[src/rtl/cp0_intc.sv]
// CP0 interrupt/exception controller: SR, Cause, EPC, PRId; CP0_COUNT_EN adds Count/Compare timer on IP[15].
// Latency: int_req and cp0_rdata are combinational; register state updates on the next rising edge.
// Backpressure: none; a pending int_req discards a coincident mtc0 write.
module cp0_intc #(
   parameter int unsigned        NUM_IRQ   = 3,
   parameter logic [NUM_IRQ-1:0] IRQ_LATCH = '1,
   parameter logic [31:0]        PRID      = 32'h2020_0007
) (
   input  logic               clk,
   input  logic               reset,
   input  logic [NUM_IRQ-1:0] hw_int,
   input  logic               exc_valid,
   input  logic [4:0]         exc_code,
   input  logic [31:0]        victim_pc,
   input  logic               victim_bd,
   input  logic [4:0]         cp0_addr,
   input  logic [31:0]        cp0_wdata,
   input  logic               cp0_we,
   input  logic               eret,
   output logic [31:0]        cp0_rdata,
   output logic [31:0]        epc,
   output logic               int_req
);

   typedef enum logic {ST_RUN = 1'b0, ST_HANDLER = 1'b1} state_t;

   localparam logic [4:0] A_COUNT   = 5'd9;
   localparam logic [4:0] A_COMPARE = 5'd11;
   localparam logic [4:0] A_SR      = 5'd12;
   localparam logic [4:0] A_CAUSE   = 5'd13;
   localparam logic [4:0] A_EPC     = 5'd14;
   localparam logic [4:0] A_PRID    = 5'd15;

   localparam logic [5:0] EXT_MASK = 6'((7'd1 << NUM_IRQ) - 7'd1);
`ifdef CP0_COUNT_EN
   localparam logic [5:0] IM_MASK = EXT_MASK | 6'h20;
`else
   localparam logic [5:0] IM_MASK = EXT_MASK;
`endif

   state_t             state_q, state_d;
   logic [5:0]         im_q, im_d;
   logic               ie_q, ie_d;
   logic               bd_q, bd_d;
   logic [4:0]         exc_code_q, exc_code_d;
   logic [31:0]        epc_q, epc_d;
   logic [NUM_IRQ-1:0] ip_q, ip_d;
   logic [NUM_IRQ-1:0] hw_prev_q, hw_prev_d;
`ifdef CP0_COUNT_EN
   logic [31:0]        count_q, count_d;
   logic [31:0]        compare_q, compare_d;
   logic               ip_tmr_q, ip_tmr_d;
`endif

   logic [5:0] ip_all;
   logic       exl;
   logic       irq_pend;
   logic       wr;

   always_comb begin
      ip_all = '0;
      ip_all[NUM_IRQ-1:0] = ip_q;
`ifdef CP0_COUNT_EN
      ip_all[5] = ip_tmr_q;
`endif
   end

   assign exl      = (state_q == ST_HANDLER);
   assign irq_pend = ie_q & |(ip_all & im_q);
   // Gated by reset so a live exc_valid cannot leak a request out while held in reset.
   assign int_req  = reset & ~exl & (exc_valid | irq_pend);
   assign wr       = cp0_we & ~int_req;
   assign epc      = epc_q;

   always_comb begin
      state_d    = state_q;
      im_d       = im_q;
      ie_d       = ie_q;
      bd_d       = bd_q;
      exc_code_d = exc_code_q;
      epc_d      = epc_q;
      hw_prev_d  = hw_int;
      for (int i = 0; i < NUM_IRQ; i++) begin
         if (IRQ_LATCH[i])
            ip_d[i] = (ip_q[i] & ~(wr && cp0_addr == A_CAUSE && cp0_wdata[10+i]))
                      | (hw_int[i] & ~hw_prev_q[i]);
         else
            ip_d[i] = hw_int[i];
      end
      if (wr && cp0_addr == A_SR) begin
         im_d = cp0_wdata[15:10] & IM_MASK;
         ie_d = cp0_wdata[0];
      end
      if (wr && cp0_addr == A_EPC)
         epc_d = cp0_wdata;
      if (int_req)
         state_d = ST_HANDLER;
      else if (eret)
         state_d = ST_RUN;
      else if (wr && cp0_addr == A_SR)
         state_d = state_t'(cp0_wdata[1]);
      if (int_req) begin
         bd_d       = victim_bd;
         epc_d      = victim_bd ? victim_pc - 32'd4 : victim_pc;
         exc_code_d = irq_pend ? 5'd0 : exc_code;
      end
`ifdef CP0_COUNT_EN
      count_d   = (wr && cp0_addr == A_COUNT) ? cp0_wdata : count_q + 32'd1;
      compare_d = (wr && cp0_addr == A_COMPARE) ? cp0_wdata : compare_q;
      ip_tmr_d  = (wr && cp0_addr == A_COMPARE) ? 1'b0 : (ip_tmr_q | (count_q == compare_q));
`endif
   end

   always_ff @(posedge clk or negedge reset) begin
      if (!reset) begin
         state_q    <= ST_RUN;
         im_q       <= '0;
         ie_q       <= 1'b0;
         bd_q       <= 1'b0;
         exc_code_q <= '0;
         epc_q      <= '0;
         ip_q       <= '0;
         hw_prev_q  <= '0;
`ifdef CP0_COUNT_EN
         count_q    <= '0;
         compare_q  <= '0;
         ip_tmr_q   <= 1'b0;
`endif
      end else begin
         state_q    <= state_d;
         im_q       <= im_d;
         ie_q       <= ie_d;
         bd_q       <= bd_d;
         exc_code_q <= exc_code_d;
         epc_q      <= epc_d;
         ip_q       <= ip_d;
         hw_prev_q  <= hw_prev_d;
`ifdef CP0_COUNT_EN
         count_q    <= count_d;
         compare_q  <= compare_d;
         ip_tmr_q   <= ip_tmr_d;
`endif
      end
   end

   always_comb begin
      cp0_rdata = '0;
      case (cp0_addr)
         A_SR:    cp0_rdata = {16'd0, im_q, 8'd0, exl, ie_q};
         A_CAUSE: cp0_rdata = {bd_q, 15'd0, ip_all, 3'd0, exc_code_q, 2'd0};
         A_EPC:   cp0_rdata = epc_q;
         A_PRID:  cp0_rdata = PRID;
`ifdef CP0_COUNT_EN
         A_COUNT:   cp0_rdata = count_q;
         A_COMPARE: cp0_rdata = compare_q;
`endif
         default: cp0_rdata = '0;
      endcase
   end

endmodule

[config.mk]
export PLATFORM = ihp-sg13g2
export DESIGN_NAME = cp0_intc
export DESIGN_NICKNAME = d
export VERILOG_FILES = /design/src/rtl/cp0_intc.sv
export SDC_FILE = /design/constraint.sdc
export NUM_CORES = 1
export LEC_CHECK = 0
export BUFFER_PORTS_ARGS = -buffer_cell sg13g2_buf_2
export CELL_PAD_IN_SITES_DETAIL_PLACEMENT = 1
export CELL_PAD_IN_SITES_GLOBAL_PLACEMENT = 2
export CORE_MARGIN = 35
export CORE_UTILIZATION = 33
export DETAILED_ROUTE_END_ITERATION = 16
export GPL_TIMING_DRIVEN = 0
export PLACE_DENSITY = 0.89
export SYNTH_ARGS = -nofsm -noshare
export SYNTH_HDL_FRONTEND = slang
export SYNTH_SLANG_ARGS = --single-unit
[constraint.sdc]
create_clock -name clk -period 2.61 [get_ports clk]
set_clock_uncertainty 0.1 [all_clocks]
set_input_delay 0.1305 -clock clk [delete_from_list [all_inputs] [get_ports clk]]
set_output_delay 0.1305 -clock clk [all_outputs]
set_load 0.05 [all_outputs]
==> results.sh, run 1 <==
export IMPL_status="finished clean"
export IMPL_hp_class="primary input to flop"
export IMPL_synth_distinct_cells=27
export IMPL_io_pins=148
export IMPL_grt_use_metal4=0.000658
export IMPL_syn_nets=432
export IMPL_drc_errors=0
export IMPL_wl_metal2_mm=11.1
export IMPL_fin_cells=558
export IMPL_dr_wl_metal3_mm=8.73
export IMPL_dp_hpwl_mm=17.1
export IMPL_setup_tns_ps=0
export IMPL_avgRoutedWirePerCell_um=35.7
export IMPL_nWellTaps=0
export IMPL_path_clk_slew_ps=50
export IMPL_syn_area_um2=5660
export IMPL_worst_pin_slew_ps=490
export IMPL_p_per_area_nw_per_um2=286
export IMPL_startpoint_type="flop"
export IMPL_ys_top_cells_by_area="dfrbpq_1 42%, mux2_1 13%, o21ai_1 5.9%"
export IMPL_maxSlewViolCount=0
export IMPL_irDropWorstVdd_uv=2910
export IMPL_cts_made_buffers=9
export IMPL_syn_inst=349
export IMPL_synth_top_area_frac=0.424
export IMPL_drv_fanout=0
export IMPL_end_kind="output pin"
export IMPL_seq_area_um2=2400
export IMPL_hold_path_endpoint="epc[1]"
export IMPL_timing_critical_path_from="im_q[2]"
export IMPL_period_share=0.743
export IMPL_yosys_register_bits=49
export IMPL_finalHoldViolations=0
export IMPL_cp_max_fo=8
export IMPL_synth_top_area_cell="dfrbpq_1"
export IMPL_grt_pass1_vias=3515
export IMPL_start_util=0.347
export IMPL_avgSynthCellArea_um2=16.2
export IMPL_area_growth_pct=35.2
export IMPL_grt_use_total=0.0645
export IMPL_maxCapViolations=0
export IMPL_viasPerCell=5.76
export IMPL_clk_latency_ps=240
export IMPL_arrival_ps=1710
export IMPL_r2r_slack_ps=1020
export IMPL_port_buffers=146
export IMPL_hp_start="cp0_wdata[1]"
export IMPL_die_area_um2=40400
export IMPL_grt_max_degree=9
export IMPL_drive_gt1_frac=0.297
export IMPL_worstReg2RegStart="im_q[2]"
export IMPL_grtUsagemetal2=0.164
export IMPL_crit_slowest_cell="dfrbpq_1"
export IMPL_cts_setup_buffers=0
export IMPL_cts_buffer_depth=2
export IMPL_required_ps=2380
export IMPL_dr_wl_metal4_um=71
export IMPL_path_cells="a22oi_1 > a21o_1 > a21o_1 > buf_1 > buf_1 > buf_1 > buf_1 > inv_1 > buf_2"
export IMPL_place_congestion=0.571
export IMPL_setup_viol=0
export IMPL_multi_input_area_um2=2940
export IMPL_critical_path_top_delay_family="buffers and inverters"
export IMPL_min_path_cells=3
export IMPL_wl_mm=19.9
export IMPL_core_area_um2=16300
export IMPL_grt_pass1_wl_mm=27.8
export IMPL_reg2reg_depth=8
export IMPL_cts_tree="done"
export IMPL_die_h_um=201
export IMPL_std_cell_rows=33
export IMPL_drt_antenna_violating_nets=0
export IMPL_fillers=1181
export IMPL_cts_max_level=3
export IMPL_ys_seq_area_frac=0.424
export IMPL_grt_most_used_layer="Metal2"
export IMPL_die_width_um=201
export IMPL_critPathKind="flop to output pin"
export IMPL_relSlewSlack=0.805
export IMPL_use_metal3=0.101
export IMPL_p_leak_nw=532
export IMPL_root_buffer="buf_4"
export IMPL_final_nets=636
export IMPL_first_pass_iters=4
export IMPL_drt_iter0_markers=141
export IMPL_ys_flop_type="dfrbpq_1"
export IMPL_critPathBufInv=6
export IMPL_grt_overflow_total=0
export IMPL_vias=3212
export IMPL_yosys_warnings=1
export IMPL_fmax_mhz=515
export IMPL_rsz0062_at_grt="false"
export IMPL_period_needed_ps=1940
export IMPL_cpMostUsedCell="buf_1"
export IMPL_reg2reg_to="epc[21]"
export IMPL_cts_sinks=49
export IMPL_diodes=0
export IMPL_max_stage_delay_ps=200
export IMPL_antenna_found_initial=0
export IMPL_dp_cells=525
-- tightest hold or removal path, cell delays in order --
cell	delay (ps)
buf_2	70
a21oi_1	70
a21oi_1	60
-- report_power, final --
part	internal, mW	total [mW]	switching [mW]
Sequential	1.18	1.25	0.0678
Clock	0.135	0.321	0.185
Combinational	0.236	0.619	0.382
Total	1.55	2.19	0.635
-- metal layers --
| layer | vias to the layer above | part of all wire |
|---|---|---|
| Metal1 | 1671 | - |
| Metal2 | 1525 | 0.56 |
| Metal3 | 16 | 0.44 |
| Metal4 | 0 | 0.0036 |
| Metal5 | - | 0 |
-- stage by stage --
stage	hold slack, ps	worst slack (ps)	utilization	cell area (um2)	total power, mW
after floorplan	62.7	1320	-	5660	1.63
after global placement	128	683	0.429	6980	1.84
after detailed placement	129	716	0.442	7200	1.87
after CTS	1.11	649	0.468	7630	2.20
after global routing	4.67	485	0.469	7640	2.28
final	14.2	670	0.469	7640	2.19
-- layout make-up --
cell class                      count  area share
Buffer                             23      0.0311
Clock buffer                        9      0.0171
Clock inverter                      7     0.00498
Inverter                           15      0.0107
Multi-Input combinational cell    262       0.384
Sequential cell                    49       0.314
Timing Repair Buffer              193       0.238
-- logic make-up after synthesis --
kind of cell    Yosys count  synth area share
flops                    49             0.424
xor+xnor                 25            0.0642
compound gates           66             0.114
simple gates            130             0.209
mux                      41             0.132
buf+inv                  38            0.0565
-- cells in the mapped netlist (2+ instances only) --
| master | instances |
|---|---|
| a21o_1 | 6 |
| nand2b_1 | 4 |
| nand2_1 | 33 |
| buf_1 | 14 |
| xnor2_1 | 23 |
| or2_1 | 5 |
| dfrbpq_1 | 49 |
| xor2_1 | 2 |
| nor2_1 | 16 |
| mux2_1 | 41 |
| inv_1 | 15 |
| a21oi_1 | 9 |
| nor4_1 | 16 |
| buf_2 | 4 |
| nor3_1 | 8 |
| buf_8 | 3 |
| or3_1 | 4 |
| nand4_1 | 4 |
| nand3b_1 | 3 |
| and2_1 | 21 |
| o21ai_1 | 37 |
| or4_1 | 3 |
| buf_4 | 2 |
| a22oi_1 | 14 |
| nor2b_1 | 11 |
-- registers in the layout, summed over array words and instances, names as in the netlist --
register and flops:
epc 32, ip_q 3, exc_code_q 5, im_q 3, hw_prev_q 3, ie_q 1
bd_q 1, exl 1
-- cells in the final DEF (no fill, tap or decap) --
cell	n
a21o_1	6
a21oi_1	9
a22oi_1	14
and2_1	21
buf_1	44
buf_2	150
buf_4	11
buf_8	3
dfrbpq_1	49
dlygate4sd3_1	17
inv_1	22
mux2_1	41
nand2_1	33
nand2b_1	4
nand3b_1	3
nand4_1	4
nor2_1	16
nor2_2	1
nor2b_1	11
nor3_1	8
nor4_1	16
nor4_2	1
o21ai_1	37
or2_1	5
or3_1	4
or4_1	3
xnor2_1	23
xor2_1	2
-- worst max-delay path by stage --
| stage | end | slack, ps | cells past startpoint |
|---|---|---|---|
| final | int_req | 670 | 9 |
| after global routing | int_req | 490 | 9 |
| after global placement | int_req | 680 | 7 |
| after CTS | int_req | 650 | 9 |
| after floorplan | epc[2] | 1320 | 6 |
| after detailed placement | int_req | 720 | 11 |
-- what timing repair did --
action / CTS / global route
hold buffers: 16 / 1
gates resized for setup: 0 / 0
hold endpoints to repair: 16 / 1
(Power assumes the default switching activity.)
==> run 2: changes to the inputs <==
Settings changed: ABC_AREA set to 1, CORE_UTILIZATION 33 to 28, PLACE_DENSITY 0.89 to 0.82.
Clock period 2.61 ns to 1.9 ns, I/O delays scaled along.
==> results.sh, run 2 <==
export IMPL_hp_class="primary input to flop"
export IMPL_final_cell_mix="153 x buf_2, 82 x nand2_1, 70 x inv_1, 49 x o21ai_1, 49 x dfrbpq_1"
export IMPL_ys_flop_type="dfrbpq_1"
export IMPL_avgSynthCellArea_um2=12.6
export IMPL_cts_buffer_depth=2
export IMPL_avgRoutedWirePerCell_um=35.1
export IMPL_die_h_um=213
export IMPL_grt_overflow_total=0
export IMPL_maxCapViolations=0
export IMPL_wl_mm=22.9
export IMPL_finalHoldViolations=0
export IMPL_syn_area_um2=5700
export IMPL_status="finished clean"
export IMPL_antenna_found_initial=0
export IMPL_path_cells="buf_2 > buf_8 > buf_4 > buf_4 > nor2b_1 > nand2_1 > buf_1 > buf_4 > inv_2 > buf_4 > buf_1 > buf_2 > nand3_1 > nand2b_1 > o21ai_1"
export IMPL_design_area_um2=7690
export IMPL_die_area_um2=45200
export IMPL_place_congestion=0.555
export IMPL_required_ps=1860
export IMPL_ys_top_cells_by_area="dfrbpq_1 42%, nand2_1 11%, o21ai_1 7.8%"
export IMPL_std_cell_rows=37
export IMPL_start_util=0.286
export IMPL_synth_distinct_cells=27
export IMPL_core_area_um2=19900
export IMPL_p_leak_nw=738
export IMPL_io_pins=148
export IMPL_intPower_mw=2.58
export IMPL_port_buffers=147
export IMPL_p_total_mw=3.88
export IMPL_grt_pass1_wl_mm=32.3
export IMPL_power_frac_seq=0.498
export IMPL_first_pass_iters=6
export IMPL_dr_wl_metal4_um=335
export IMPL_drive_gt1_frac=0.279
export IMPL_path_clk_slew_ps=40
export IMPL_wl_metal2_mm=12.8
export IMPL_drt_antenna_violating_nets=0
export IMPL_holdWs_ps=12.1
export IMPL_syn_nets=536
export IMPL_p_per_area_nw_per_um2=504
export IMPL_die_width_um=213
export IMPL_end_kind="flop"
export IMPL_synth_top_area_frac=0.421
export IMPL_dp_hpwl_mm=19.8
export IMPL_clk_latency_ps=180
export IMPL_final_common_cell="buf_2"
export IMPL_syn_inst=453
export IMPL_setup_viol=0
export IMPL_placed_area_um2=7230
export IMPL_grt_max_degree=9
export IMPL_synth_most_common_cell="nand2_1"
export IMPL_root_buffer="buf_8"
export IMPL_ys_seq_area_frac=0.421
export IMPL_cpMostUsedCell="buf_4"
export IMPL_drt_iter0_markers=172
export IMPL_period_needed_ps=1770
export IMPL_rsz0062_at_grt="false"
export IMPL_p_sw_frac=0.336
export IMPL_crit_slowest_cell="nand3_1"
export IMPL_p_switching_mw=1.30
export IMPL_worst_pin_slew_ps=406
export IMPL_area_growth_pct=35.0
export IMPL_final_nets=730
export IMPL_synth_top_cells_by_count="83 x nand2_1, 63 x inv_1, 49 x dfrbpq_1, 49 x o21ai_1, 47 x nor2_1"
export IMPL_grt_pass1_vias=4031
export IMPL_maxSlewViolCount=0
export IMPL_drc_errors=0
export IMPL_yosys_register_bits=49
export IMPL_nWellTaps=0
export IMPL_cp_max_fo=8
export IMPL_diodes=0
export IMPL_yosys_warnings=1
export IMPL_cts_sinks=49
export IMPL_combPwrFrac=0.333
export IMPL_relSlewSlack=0.838
export IMPL_period_share=0.932
export IMPL_max_stage_delay_ps=170
export IMPL_viasPerCell=5.60
export IMPL_vias=3653
export IMPL_drv_fanout=0
export IMPL_startpoint_type="primary input"
export IMPL_dr_wl_metal3_mm=9.75
export IMPL_arrival_ps=1730
export IMPL_fillers=1554
export IMPL_critPathKind="primary input to flop"
export IMPL_grt_use_total=0.0660
export IMPL_irDropWorstVdd_uv=5890
export IMPL_largest_reg_flops=32
export IMPL_synth_top_area_cell="dfrbpq_1"
export IMPL_cts_max_level=3
export IMPL_cts_made_buffers=9
export IMPL_clkPwrFrac=0.169
export IMPL_cts_tree="done"
export IMPL_fmax_mhz=565
==> run 2: final timing paths <==
kind	start	end	slack (ps)	cells past startpoint
min in group asynchronous	reset	epc[7]	140	2
max in group asynchronous	reset	epc[24]	1220	3
min reg2reg	hw_prev_q[1]	ip_q[1]	170	1
max reg2reg	ip_q[0]	epc[20]	240	14
min	victim_bd	bd_q	10	3
max	reset	epc[20]	130	15
==> run 2: through the flow <==
| stage | utilization | setup WS (ps) | instances | setup TNS, ps |
|---|---|---|---|---|
| floorplan | - | 497 | 453 | 0 |
| global placement | 0.353 | -292 | 600 | -6240 |
| detailed placement | 0.363 | -965 | 627 | -34520 |
| CTS | 0.385 | 30.4 | 651 | 0 |
| global route | 0.386 | 21.9 | 652 | 0 |
| finish | 0.386 | 129 | 652 | 0 |
==> run 2: kinds of logic (layout without fill, tap and decap cells) <==
| family | Yosys count | in the layout | share of synthesized area |
|---|---|---|---|
| compound gates | 93 | 93 | 0.155 |
| xor+xnor | 2 | 2 | 0.00509 |
| buf+inv | 81 | 280 | 0.0850 |
| flops | 49 | 49 | 0.421 |
| simple gates | 228 | 228 | 0.334 |
==> run 2: power by group through the flow <==
stage / registers, mW / clock network, mW / logic, mW
2_1_floorplan: 2.32 / 0 / 0.396
6_report: 1.93 / 0.654 / 1.29
5_1_grt: 1.96 / 0.702 / 1.39
3_3_place_gp: 1.94 / 0 / 1.23
4_1_cts: 1.94 / 0.664 / 1.30
3_5_place_dp: 1.94 / 0 / 1.28
==> run 2: cell type report <==
type,instances,area (um2),area share
multi-input cells,323,2820,0.366
inverters,65,361,0.0469
flip-flops and latches,49,2400,0.312
clock inverters,7,38.1,0.00495
clock buffers,9,212,0.0276
repair buffers,183,1740,0.226
plain buffers,16,125,0.0163
==> run 2: critical path: cells and delay by family <==
| kind | cells | cell delay (ps) |
|---|---|---|
| simple gates | 4 | 410 |
| compound gates | 1 | 50 |
| buf+inv | 10 | 1180 |
==> run 2: timing repair <==
item,CTS,global route
setup buffers,0,1
gates resized for setup,15,5
setup endpoints to repair,47,32
endpoints found under the hold margin,12,0
hold buffers,9,0
==> run 2: metal layers <==
layer   part of all wire  global-route usage
Metal2              0.56               0.169
Metal3              0.43               0.102
Metal4             0.015                   0
Metal5                 0                   0
==> run 3: changes to the inputs <==
Settings changed: RECOVER_POWER set to 25.
==> results.sh, run 3 (synthesis results as in run 2) <==
export IMPL_status="finished clean"
export IMPL_finalHoldViolations=0
export IMPL_p_per_area_nw_per_um2=504
export IMPL_worst_pin_slew_ps=406
export IMPL_die_width_um=213
export IMPL_pre_cts_slack_ps=-965
export IMPL_setup_viol=0
export IMPL_root_buffer="buf_8"
export IMPL_critPathKind="primary input to flop"
export IMPL_grt_pass1_wl_mm=32.3
export IMPL_viasPerCell=5.61
export IMPL_cp_max_fo=8
export IMPL_crit_slowest_cell="nand3_1"
export IMPL_utilization=0.386
export IMPL_place_congestion=0.555
export IMPL_max_stage_delay_ps=170
export IMPL_required_ps=1860
export IMPL_cpMostUsedCell="buf_4"
export IMPL_grt_use_total=0.0660
export IMPL_wl_mm=22.9
export IMPL_std_cell_rows=37
export IMPL_grt_pass1_vias=4031
export IMPL_hp_start="cp0_wdata[0]"
export IMPL_maxCapViolations=0
export IMPL_cts_sinks=49
export IMPL_final_nets=730
export IMPL_p_sw_frac=0.336
export IMPL_intPower_mw=2.57
export IMPL_clkPwrFrac=0.169
export IMPL_drc_errors=0
export IMPL_drv_fanout=0
export IMPL_vias=3659
export IMPL_end_kind="flop"
export IMPL_period_share=0.933
export IMPL_relSlewSlack=0.838
export IMPL_cts_made_buffers=9
export IMPL_die_h_um=213
export IMPL_fmax_mhz=564
export IMPL_nWellTaps=0
export IMPL_antenna_found_initial=0
export IMPL_drt_iter0_markers=168
export IMPL_p_switching_mw=1.30
export IMPL_drt_antenna_violating_nets=0
export IMPL_combPwrFrac=0.333
export IMPL_irDropWorstVdd_uv=5890
export IMPL_drive_gt1_frac=0.275
export IMPL_cts_max_level=3
export IMPL_io_pins=148
export IMPL_arrival_ps=1730
export IMPL_avgRoutedWirePerCell_um=35.1
export IMPL_clk_latency_ps=180
export IMPL_final_common_cell="buf_2"
export IMPL_port_buffers=147
export IMPL_area_growth_pct=34.9
export IMPL_die_area_um2=45200
export IMPL_path_cells="buf_2 > buf_8 > buf_4 > buf_4 > nor2b_1 > nand2_1 > buf_1 > buf_4 > inv_2 > buf_4 > buf_1 > buf_2 > nand3_1 > nand2b_1 > o21ai_1"
export IMPL_final_cell_mix="150 x buf_2, 82 x nand2_1, 70 x inv_1, 49 x o21ai_1, 49 x dfrbpq_1"
export IMPL_grt_max_degree=9
export IMPL_rsz0062_at_grt="false"
export IMPL_p_leak_nw=738
export IMPL_largest_reg_flops=32
export IMPL_fin_ws_ps=127
export IMPL_cts_tree="done"
export IMPL_start_util=0.286
export IMPL_path_clk_slew_ps=30
export IMPL_dp_hpwl_mm=19.8
export IMPL_placed_area_um2=7230
export IMPL_timing_critical_path_from="reset"
export IMPL_diodes=0
export IMPL_worstReg2RegStart="im_q[0]"
export IMPL_hp_class="primary input to flop"
export IMPL_grt_overflow_total=0
export IMPL_first_pass_iters=6
export IMPL_period_needed_ps=1770
export IMPL_maxSlewViolCount=0
export IMPL_design_area_um2=7690
export IMPL_startpoint_type="primary input"
export IMPL_cts_buffer_depth=2
export IMPL_power_frac_seq=0.498
export IMPL_core_area_um2=19900
## run 3: cell count changes in the layout (fill, tap and decap cells not counted)
cell / before / now
buf_1: 30 / 33
buf_2: 153 / 150
## run 3: routing by layer
metal / part of all wire / vias to the layer above / wire, um / global-route usage
Metal1: - / 1907 / - / -
Metal2: 0.56 / 1725 / 12800 / 0.169
Metal3: 0.43 / 27 / 9760 / 0.102
Metal4: 0.014 / 0 / 325 / 0
Metal5: 0 / - / 0 / 0
## run 3: power groups by stage
stage	logic, mW	registers (mW)	clock network (mW)
final	1.29	1.93	0.654
after global routing	1.39	1.96	0.702
after CTS	1.30	1.94	0.664
after detailed placement	1.28	1.94	0
after global placement	1.23	1.94	0
after floorplan	0.396	2.32	0
## run 3: through the flow
stage | hold slack (ps) | power, mW | std cells | TNS, ps
6_report | 12.1 | 3.88 | 652 | 0
5_1_grt | 4.65 | 4.06 | 652 | 0
4_1_cts | 0.728 | 3.90 | 651 | 0
3_5_place_dp | 95.8 | 3.22 | 627 | -34520
3_3_place_gp | 94.8 | 3.17 | 600 | -6240
2_1_floorplan | 27.2 | 2.71 | 453 | 0
## run 3: area by class of cell
cell class,instances,area (um2)
multi-input combinational,323,2820
timing repair buffer,183,1730
inverter,65,361
clock buffer,9,212
sequential,49,2400
fill,1555,12200
buffer,16,125
clock inverter,7,38.1
## run 3: what timing repair did
action,4_1_cts,5_1_grt
hold buffers,9,0
setup buffers,0,1
endpoints found under the setup margin,47,32
hold endpoints to repair,12,0
resized for setup,15,5
## run 3: worst max-delay path: cells and delay by family
family | cells | cell delay, ps
AO/OA/AOI/OAI | 1 | 50
buffers and inverters | 10 | 1180
AND/OR/NAND/NOR | 4 | 410
## run 3: path summary, 6_finish.rpt
path	slack [ps]	cells after the start	to
max	130	15	epc[20]
min	10	3	ie_q
min reg2reg	170	1	ip_q[1]
max in group asynchronous	1230	3	epc[24]
min in group asynchronous	140	2	ie_q
max reg2reg	240	14	epc[20]
